## config.mk

```make
export PLATFORM = ihp-sg13g2
export DESIGN_NAME = jtvigil_ba0_arb
export DESIGN_NICKNAME = d
export VERILOG_FILES = /design/src/rtl/jtvigil_ba0_pkg.sv /design/src/rtl/jtvigil_ba0_slot.sv /design/src/rtl/jtvigil_ba0_arb.sv
export SDC_FILE = /design/constraint.sdc
export NUM_CORES = 1
export LEC_CHECK = 0
export ABC_CLOCK_PERIOD_IN_PS = 1800
export BUFFER_PORTS_ARGS = -buffer_cell sg13g2_buf_4
export CAP_MARGIN = 5
export CORE_MARGIN = 35
export CORE_UTILIZATION = 30
export CTS_BUF_LIST = sg13g2_buf_16
export DETAILED_ROUTE_END_ITERATION = 10
export PLACE_DENSITY = 0.44
export SKIP_CTS_REPAIR_TIMING = 1
export SYNTH_ARGS = -nofsm -noshare
export SYNTH_HDL_FRONTEND = slang
export SYNTH_SLANG_ARGS = --single-unit
```

## constraint.sdc

```tcl
create_clock -name clk -period 1.8 [get_ports clk]
set_input_delay 0.09 -clock clk [delete_from_list [all_inputs] [get_ports clk]]
set_output_delay 0.09 -clock clk [all_outputs]
set_load 0.02 [all_outputs]
```

## src/rtl/jtvigil_ba0_pkg.sv

```systemverilog
// Shared types and defaults for the bank-0 ROM arbiter.
package jtvigil_ba0_pkg;

  localparam int unsigned BA_AW = 22;
  localparam int unsigned NSLOT = 3;

  typedef enum logic [1:0] {
    ST_IDLE = 2'd0,
    ST_REQ  = 2'd1,
    ST_WAIT = 2'd2
  } state_t;

  typedef enum logic [1:0] {
    ID_MAIN = 2'd0,
    ID_SND  = 2'd1,
    ID_PCM  = 2'd2
  } req_id_t;

  localparam logic [BA_AW-1:0] MAIN_OFFSET_DEF = 22'h00000;
  localparam logic [BA_AW-1:0] SND_OFFSET_DEF  = 22'h20000;
  localparam logic [BA_AW-1:0] PCM_OFFSET_DEF  = 22'h28000;

  // Round-robin successor: main -> snd -> pcm -> main.
  function automatic req_id_t next_id(input req_id_t id);
    case (id)
      ID_MAIN: next_id = ID_SND;
      ID_SND:  next_id = ID_PCM;
      default: next_id = ID_MAIN;
    endcase
  endfunction

endpackage

```

## src/rtl/jtvigil_ba0_slot.sv

```systemverilog
// One-word read cache for a single byte-wide ROM requester.
module jtvigil_ba0_slot
  import jtvigil_ba0_pkg::*;
#(
  parameter int unsigned       AW     = 16,
  parameter logic [BA_AW-1:0]  OFFSET = '0
) (
  input  logic             clk,
  input  logic             rst,
  input  logic             downloading,
  input  logic             cs,
  input  logic [AW-1:0]    addr,
  input  logic             grant,
  input  logic             fill,
  input  logic [15:0]      fill_word,
  output logic             ok_c,
  output logic             miss_c,
  output logic [7:0]       data_c,
  output logic [BA_AW-1:0] word_addr_c
);

  localparam int unsigned TW = AW - 1;

  logic [TW-1:0] tag;
  logic [TW-1:0] pend_tag;
  logic [15:0]   word;
  logic          valid;
  logic [7:0]    last_byte;
  logic          hit;
  logic [7:0]    sel_byte;

  // Hit detection, byte select and the SDRAM word address for this slot.
  always_comb begin
    hit         = valid && (tag == addr[AW-1:1]);
    ok_c        = cs && hit;
    miss_c      = cs && !hit;
    sel_byte    = addr[0] ? word[15:8] : word[7:0];
    data_c      = ok_c ? sel_byte : last_byte;
    word_addr_c = BA_AW'(addr[AW-1:1]) + OFFSET;
  end

  // Cache storage: tag captured at grant, word/tag committed at fill.
  always_ff @(posedge clk or negedge rst) begin
    if (!rst) begin
      tag       <= '0;
      pend_tag  <= '0;
      word      <= '0;
      valid     <= 1'b0;
      last_byte <= '0;
    end else begin
      if (grant) pend_tag <= addr[AW-1:1];
      if (fill) begin
        word  <= fill_word;
        tag   <= pend_tag;
        valid <= !downloading;
      end else if (downloading) begin
        valid <= 1'b0;
      end
      if (ok_c) last_byte <= sel_byte;
    end
  end

endmodule

```

## src/rtl/jtvigil_ba0_arb.sv

```systemverilog
// Round-robin sharing of SDRAM bank 0 between main, sound and PCM ROM readers.
module jtvigil_ba0_arb
  import jtvigil_ba0_pkg::*;
#(
  parameter int unsigned      MAIN_AW     = 18,
  parameter int unsigned      SND_AW      = 16,
  parameter int unsigned      PCM_AW      = 16,
  parameter logic [BA_AW-1:0] MAIN_OFFSET = MAIN_OFFSET_DEF,
  parameter logic [BA_AW-1:0] SND_OFFSET  = SND_OFFSET_DEF,
  parameter logic [BA_AW-1:0] PCM_OFFSET  = PCM_OFFSET_DEF
) (
  input  logic               clk,
  input  logic               rst,
  input  logic               downloading,
  input  logic               main_cs,
  input  logic [MAIN_AW-1:0] main_addr,
  output logic [7:0]         main_data,
  output logic               main_ok,
  input  logic               snd_cs,
  input  logic [SND_AW-1:0]  snd_addr,
  output logic [7:0]         snd_data,
  output logic               snd_ok,
  input  logic               pcm_cs,
  input  logic [PCM_AW-1:0]  pcm_addr,
  output logic [7:0]         pcm_data,
  output logic               pcm_ok,
  output logic [BA_AW-1:0]   ba0_addr,
  output logic               ba0_rd,
  input  logic               ba0_ack,
  input  logic               ba0_rdy,
  input  logic [15:0]        data_read
);

  state_t           state, state_d;
  req_id_t          ptr, ptr_d;
  req_id_t          gnt, gnt_d;
  logic             ba0_rd_d;
  logic [BA_AW-1:0] ba0_addr_d;

  logic [NSLOT-1:0] miss_c;
  logic [NSLOT-1:0] grant_c;
  logic [NSLOT-1:0] fill_c;
  logic [BA_AW-1:0] waddr_c [NSLOT];

  logic             found_c;
  req_id_t          pick_c;
  req_id_t          cand_c;

  jtvigil_ba0_slot #(.AW(MAIN_AW), .OFFSET(MAIN_OFFSET)) u_main (
    .clk(clk), .rst(rst), .downloading(downloading),
    .cs(main_cs), .addr(main_addr),
    .grant(grant_c[ID_MAIN]), .fill(fill_c[ID_MAIN]), .fill_word(data_read),
    .ok_c(main_ok), .miss_c(miss_c[ID_MAIN]), .data_c(main_data),
    .word_addr_c(waddr_c[ID_MAIN])
  );

  jtvigil_ba0_slot #(.AW(SND_AW), .OFFSET(SND_OFFSET)) u_snd (
    .clk(clk), .rst(rst), .downloading(downloading),
    .cs(snd_cs), .addr(snd_addr),
    .grant(grant_c[ID_SND]), .fill(fill_c[ID_SND]), .fill_word(data_read),
    .ok_c(snd_ok), .miss_c(miss_c[ID_SND]), .data_c(snd_data),
    .word_addr_c(waddr_c[ID_SND])
  );

  jtvigil_ba0_slot #(.AW(PCM_AW), .OFFSET(PCM_OFFSET)) u_pcm (
    .clk(clk), .rst(rst), .downloading(downloading),
    .cs(pcm_cs), .addr(pcm_addr),
    .grant(grant_c[ID_PCM]), .fill(fill_c[ID_PCM]), .fill_word(data_read),
    .ok_c(pcm_ok), .miss_c(miss_c[ID_PCM]), .data_c(pcm_data),
    .word_addr_c(waddr_c[ID_PCM])
  );

  // First missing slot at or after the round-robin pointer.
  always_comb begin
    found_c = 1'b0;
    pick_c  = ptr;
    cand_c  = ptr;
    for (int i = 0; i < int'(NSLOT); i++) begin
      if (!found_c && miss_c[cand_c]) begin
        found_c = 1'b1;
        pick_c  = cand_c;
      end
      cand_c = next_id(cand_c);
    end
  end

  // Next-state and handshake control; a started SDRAM read always runs to completion.
  always_comb begin
    state_d    = state;
    ptr_d      = ptr;
    gnt_d      = gnt;
    ba0_rd_d   = ba0_rd;
    ba0_addr_d = ba0_addr;
    grant_c    = '0;
    fill_c     = '0;
    case (state)
      ST_IDLE: begin
        if (!downloading && found_c) begin
          grant_c[pick_c] = 1'b1;
          gnt_d           = pick_c;
          ba0_addr_d      = waddr_c[pick_c];
          ba0_rd_d        = 1'b1;
          state_d         = ST_REQ;
        end
      end
      ST_REQ: begin
        if (ba0_ack) begin
          ba0_rd_d = 1'b0;
          state_d  = ST_WAIT;
        end
      end
      ST_WAIT: begin
        if (ba0_rdy) begin
          fill_c[gnt] = 1'b1;
          ptr_d       = next_id(gnt);
          state_d     = ST_IDLE;
        end
      end
      default: begin
        ba0_rd_d = 1'b0;
        state_d  = ST_IDLE;
      end
    endcase
  end

  // State, pointer and bank-0 request registers.
  always_ff @(posedge clk or negedge rst) begin
    if (!rst) begin
      state    <= ST_IDLE;
      ptr      <= ID_MAIN;
      gnt      <= ID_MAIN;
      ba0_rd   <= 1'b0;
      ba0_addr <= '0;
    end else begin
      state    <= state_d;
      ptr      <= ptr_d;
      gnt      <= gnt_d;
      ba0_rd   <= ba0_rd_d;
      ba0_addr <= ba0_addr_d;
    end
  end

endmodule

```

* After elaboration in Yosys (flattened, before gate mapping)
Cells that the tools add are included.
** Cells by class
- Add/sub/neg operators :: 2
- Order comparisons :: 8
- Eq/ne operators :: 11
- Multiplexer cells :: 42
- Bitwise gates (word level) :: 2
- Reductions and logical operators :: 31
** Operators by type and width (number)
- 8-bit 2-to-1 mux :: 6
- 22-bit binary-select mux with 2-bit select :: 1
- 22-bit 2-to-1 mux :: 2
- 15-bit by 18-bit adder with 19-bit output, second input constant :: 2
- 15-bit equality test :: 2
- 17-bit equality test :: 1
- 2-bit by 3-bit < comparator with 1-bit output, second input constant :: 5
- 1-bit logical AND :: 14
- 1-bit 2-to-1 mux :: 14
- 3-bit 2-to-1 mux :: 4
- 2-bit case mux with 2 select lines :: 3
- 2-bit 2-to-1 mux :: 5
- 2-bit by 1-bit equality test with 1-bit output, second input constant :: 4
- 2-bit zero test :: 4
- 1-bit binary-select mux with 2-bit select :: 3
- 1-bit zero test :: 6
- 2-bit inequality test, second input constant :: 3
- 2-bit case mux with 3 select lines :: 1
- 3-bit AND reduction :: 2
- 2-bit nonzero test :: 3
- 1-bit demux with 2-bit select :: 2
- 2-bit by 1-bit greater-or-equal comparator with 1-bit output, second input constant :: 2
- 2-bit AND reduction :: 2
- 3-bit greater-or-equal comparator, second input constant :: 1
- other kinds (4) :: 4
** Word-level totals
- Bits in registers :: 198
- Bits of input ports :: 74
- Output and inout bits :: 50
- Word-level logic and storage cells :: 116

* Logic depth before layout (Yosys ltp)
- Depth in word-level cells :: 19
- Mapped depth :: 12
- Gate-level depth less buffers :: 8

* Cells and area by module
Synthesis repeated with hierarchy kept, for this count alone.
** Second synthesis, totals
- Cells, all modules :: 739
- Area total of the unflattened synthesis :: 16630.3 sq um
** Modules (own cells, without submodules)
- jtvigil_ba0_slot at u_pcm ... :: instances 2, cells each 176, area each 4403.5 sq um, seq. area each 2694.4 sq um
- jtvigil_ba0_slot at u_main :: instances 1, cells each 191, area each 4722.9 sq um, seq. area each 2890.3 sq um
- jtvigil_ba0_arb :: instances 1, cells each 196, area each 3100.4 sq um, seq. area each 1420.7 sq um

* Least setup slack after synthesis
Ideal clock, no wire load.
- Path kind :: register to register
- From :: reg u_pcm.tag[7]
- To :: reg u_snd.pend_tag[10]
- Setup time :: 0.118 ns
- Arrival :: 1.514 ns
- Required time :: 1.682 ns
- Path slack :: 0.168 ns
- Cell stages (with the launch flop) :: 12
- Path buffers :: 3
- Period minus slack after synthesis :: 1.632 ns
- Path through :: dfrbpq_1 > xnor2_1 > nand4_1 > or4_1 > nand3_1 > nand4_1 > a221oi_1 > buf_2 > nand2_2 > buf_8 > buf_16 > mux2_1
** On the way
- Longest elaborated chain between the ends :: 19
- Elaborated cells between the ends (all ways) :: 27
- Classes of those cells :: 2 x order compare; 1 x eq/ne; 15 x mux; 9 x reduce/logical
** RTL lines
- from (decl) :: line jtvigil_ba0_slot.sv:24 : logic [TW-1:0] tag;
- from (signal assigned) :: line jtvigil_ba0_slot.sv:54 : tag <= pend_tag;
- 15-bit equality test (*) :: line jtvigil_ba0_slot.sv:34 : hit = valid && (tag == addr[AW-1:1]);
- 1-bit logical AND (*) :: line jtvigil_ba0_slot.sv:34
- 1-bit zero test (*) :: line jtvigil_ba0_slot.sv:36 : miss_c = cs && !hit;
- 1-bit logical AND (*) :: line jtvigil_ba0_slot.sv:36
- 1-bit binary-select mux with 2-bit select :: line jtvigil_ba0_arb.sv:79 : if (!found_c && miss_c[cand_c]) begin
- 1-bit 2-to-1 mux (not written as such) :: line jtvigil_ba0_arb.sv:79
- 1-bit 2-to-1 mux :: line jtvigil_ba0_arb.sv:79
- 1-bit zero test :: line jtvigil_ba0_arb.sv:79
- [3 not listed]
- 1-bit logical AND :: line jtvigil_ba0_arb.sv:79
- 2-bit 2-to-1 mux :: line jtvigil_ba0_arb.sv:79
- 2-bit by 3-bit < comparator with 1-bit output (not written as such) / 2-bit by 1-bit greater-or-equal comparator with 1-bit output (equally long branches) :: line jtvigil_ba0_arb.sv:99 : grant_c[pick_c] = 1'b1;
- 1-bit logical AND (not written as such) :: line jtvigil_ba0_arb.sv:99
- 1-bit 2-to-1 mux (not written as such) :: line jtvigil_ba0_arb.sv:99
- 1-bit demux with 2-bit select :: line jtvigil_ba0_arb.sv:99
- 3-bit 2-to-1 mux (*) :: line jtvigil_ba0_arb.sv:98 : if (!downloading && found_c) begin
- 3-bit 2-to-1 mux (*) :: line jtvigil_ba0_arb.sv:96 : case (state)
- to (signal assigned) :: line jtvigil_ba0_slot.sv:51 : if (grant) pend_tag <= addr[AW-1:1];
- to (decl) :: line jtvigil_ba0_slot.sv:25 : logic [TW-1:0] pend_tag;
Every way passes the cells marked *; elsewhere a longest branch is shown, timed or not. The select of a mux whose other input is x is not followed.
A chain may end at the register's enable or synchronous reset.

* Worst setup path after layout
- From :: reg u_snd.tag[7]
- To :: reg u_pcm.pend_tag[3]
** On the way
- Longest elaborated chain between the ends :: 19
- Elaborated cells between the ends (all ways) :: 27
- Classes of those cells :: 2 x order compare; 1 x eq/ne; 15 x mux; 9 x reduce/logical
** RTL lines (line)
- from (decl) :: jtvigil_ba0_slot.sv:24
- from (signal assigned) :: jtvigil_ba0_slot.sv:54
- 15-bit equality test (*) :: jtvigil_ba0_slot.sv:34
- 1-bit logical AND (*) :: jtvigil_ba0_slot.sv:34
- 1-bit zero test (*) :: jtvigil_ba0_slot.sv:36
- 1-bit logical AND (*) :: jtvigil_ba0_slot.sv:36
- 1-bit binary-select mux with 2-bit select :: jtvigil_ba0_arb.sv:79
- 1-bit 2-to-1 mux (not written as such) :: jtvigil_ba0_arb.sv:79
- 1-bit 2-to-1 mux :: jtvigil_ba0_arb.sv:79
- 1-bit zero test :: jtvigil_ba0_arb.sv:79
- [3 not listed]
- 1-bit logical AND :: jtvigil_ba0_arb.sv:79
- 2-bit 2-to-1 mux :: jtvigil_ba0_arb.sv:79
- 2-bit by 3-bit < comparator with 1-bit output (not written as such) / 2-bit by 1-bit greater-or-equal comparator with 1-bit output (equally long branches) :: jtvigil_ba0_arb.sv:99
- 1-bit logical AND (not written as such) :: jtvigil_ba0_arb.sv:99
- 1-bit 2-to-1 mux (not written as such) :: jtvigil_ba0_arb.sv:99
- 1-bit demux with 2-bit select :: jtvigil_ba0_arb.sv:99
- 3-bit 2-to-1 mux (*) :: jtvigil_ba0_arb.sv:98
- 3-bit 2-to-1 mux (*) :: jtvigil_ba0_arb.sv:96
- to (signal assigned) :: jtvigil_ba0_slot.sv:51
- to (decl) :: jtvigil_ba0_slot.sv:25
Marked as above.

==> out/summary.txt <==
Worst skew pair latency -> 0.29 ns
CTS Buf Count -> 49
Total Die Area -> 90700 µm²
Row count -> 60
Max stage delay cell, worst path -> a221oi_1
First DRT Iteration DRCs -> 321
Multi-input gate area -> 5810 µm²
Period utilisation layout -> 110%
RSZ-0062 raised after global routing -> true
Final hold violations -> 0
Sequential share of the synthesized area -> 59.3%
Yosys top cell area share -> 59.3%
Core area -> 52400 µm²
Syn Inst Count -> 737
DP Worst Slack -> -0.143 ns
CP Data Required Time -> 1.97 ns
Initial core utilization -> 30.6%
Fin area -> 22400 µm²
Crit path buf inv count -> 3
Pwr/cell area -> 780 nW/µm²
Worst-path fanout max -> 7
Die Span Y -> 301 µm
Worst vdd ir -> 24.0 mV
Tap cells -> 0
DR vias/cell -> 5.98
N_diodes -> 0
First-pass DRT Iterations -> 4
Die Width -> 301 µm
Vias in the first global route -> 6770
First-pass GRT wire length -> 53900 µm
GRT overflow -> 0
Antenna violations before repair -> 0
DP HPWL -> 30600 µm
Violations in the final reports -> fanout limit, setup timing
Status -> complete, but fails checks
Critical Path End Type -> register
Layout area overhead -> 39.6%
Post-synth top flop -> dfrbpq_1
CTS tree -> done
Critical path class -> reg2reg
Drc violations -> 0
Dominant cell type by area after synthesis -> dfrbpq_1
Post-layout nets -> 1153
Worst-Margin Slew -> 0.342 ns
Synth Cell Area -> 16000 µm²
Post-synthesis area per instance -> 21.7 µm²
Leak -> 2.08 µW
Total Routing Usage GR -> 5.41%
Tmin final -> 1.99 ns
Worst slew margin -> 86.4%
CTS Root Cell -> buf_16
Largest net degree at the start of global routing -> 17
CTS HTree Levels -> 5
PortBufs -> 119
Post-DR wirelength/cell -> 36.1 µm
WL final -> 39000 µm
Seq cells post-synth -> 194
Fmax -> 503 MHz
Setup Skew -> 0.00901 ns
Sequence of cells on the critical path -> xor2_1, nor4_1, nand4_1, buf_4, a221oi_1, o21ai_1, a221oi_1, buf_4, buf_2, mux2_1
Hold WC Path Type -> in2reg
CP startpoint kind -> register
Post-route setup slack -> -0.187 ns
Fillers -> 3051
Via count -> 6457
Post-DP Area -> 18400 µm²
FF+latch area -> 9520 µm²
I/O pins -> 124
Synth warn -> 1
Largest delay contributor family on the critical path -> compound AO/OA/AOI/OAI gates
CP max stage delay -> 0.28 ns
Share of cells above drive strength 1 -> 23.0%
Crit path arrival time -> 2.15 ns
Max Root-Sink Buffers -> 3
Setup violators final -> 55
Distinct cells, synth -> 34
Slew Limit Fails -> 0
Max-Cap Viols -> 0
Worst-path clk slew -> 0.02 ns
CTS Sinks -> 194
Routed Antenna Nets -> 0
Final GP Congestion -> 0.527
Max-fanout violation count -> 1
Top post-synthesis cells by area -> dfrbpq_1 59%, mux2_1 18%, o21ai_1 2.8%
[per-stage QoR]
stage | std cells | total power (µW) | util (%) | hold WS, ns | setup TNS [ns]
after floorplan | 740 | 10500 | - | 0.146 | 0
after global placement | 934 | 11600 | 35.2 | 0.257 | -2.38
after detailed placement | 934 | 11700 | 35.2 | 0.252 | -3.25
after CTS | 985 | 17200 | 39.4 | -0.0718 | -7.20
after global routing | 1079 | 18100 | 42.7 | 0.00392 | -13.60
final | 1079 | 17500 | 42.7 | 0.0154 | -3.28
[worst register-to-register path, delay by kind of cell (launching register included)]
family	cells	stage delay, ns
DFF	1	0.18
and+or+nand+nor	2	0.39
xor gates and xnor gates	1	0.11
buffers and inverters	3	0.45
AOI/OAI and AO/OA	3	0.58
muxes	1	0.16
[final timing paths]
check                        startpoint                 to  slack [ns]  cells after the start
max                        u_snd.tag[7]  u_pcm.pend_tag[3]       -0.19                     10
min                         pcm_addr[7]  u_pcm.pend_tag[6]        0.02                      2
max reg2reg                u_snd.tag[7]  u_pcm.pend_tag[3]       -0.19                     10
min reg2reg                ba0_addr[16]       ba0_addr[16]        0.29                      2
max in group asynchronous           rst     u_main.word[4]        1.08                      4
min in group asynchronous           rst      u_main.tag[7]        0.17                      2
[state kept, by name, indices dropped and copies added (netlist names), 2 cells and up]
signal,count
ba0_addr,18
u_pcm.word,16
u_pcm.tag,15
u_main.last_byte,8
u_pcm.pend_tag,15
ptr,2
u_snd.last_byte,8
u_snd.pend_tag,15
u_snd.word,16
state,2
u_main.pend_tag,17
gnt,2
u_pcm.last_byte,8
u_main.word,16
u_snd.tag,15
u_main.tag,17
[cell usage after synthesis, types with 4 or more instances]
library cell / number
dfrbpq_1: 194
mux2_1: 156
inv_1: 53
o21ai_1: 50
buf_1: 34
nand2_1: 32
xnor2_1: 31
a21oi_1: 27
nor2b_1: 25
nor3_1: 20
xor2_1: 17
a22oi_1: 15
nand4_1: 13
nor2_1: 12
and2_1: 7
buf_2: 7
nor4_1: 6
nand3_1: 5
nand3b_1: 5
buf_8: 4
[cells in the final DEF, fill, tap and decap left out, types with 19 or more instances in the layout]
master and count:
dfrbpq_1 186, mux2_1 156, buf_4 129, buf_1 102
dlygate4sd3_1 59, inv_1 55, buf_16 54, o21ai_1 50
xnor2_1 31, a21oi_1 27, nand2_1 26, nor2b_1 25
buf_8 22, nor3_1 19, buf_2 19
[cell type report]
class                           instances  area share (%)
Clock inverter                          2          0.0487
Inverter                               53            1.29
Sequential cell                       194            42.5
Multi-Input combinational cell        441            26.0
Timing Repair Buffer                  336            20.1
Tie cell                                4           0.130
Clock buffer                           49            9.94
[report_power, final]
group / total [µW] / switching (µW) / internal [µW]
Combinational: 3170 / 1230 / 1940
Clock: 5520 / 1580 / 3950
Sequential: 8760 / 632 / 8130
Total: 17500 / 3430 / 14000
[routing by layer]
layer   wire length, µm  vias to the layer above  track usage (%)
Metal1                -                     3364                -
Metal2            20600                     3012             12.8
Metal3            17800                       81             9.14
Metal4              563                        0           0.0797
Metal5                0                        -                0
[kinds of logic after synthesis]
kind of cell	share of synthesized area, %
DFF	59.3
muxes	17.7
and+or+nand+nor	7.95
buffers and inverters	4.79
AOI/OAI and AO/OA	5.89
xor gates and xnor gates	4.35
other	0.0453
Power figures use the tool's default switching activity.
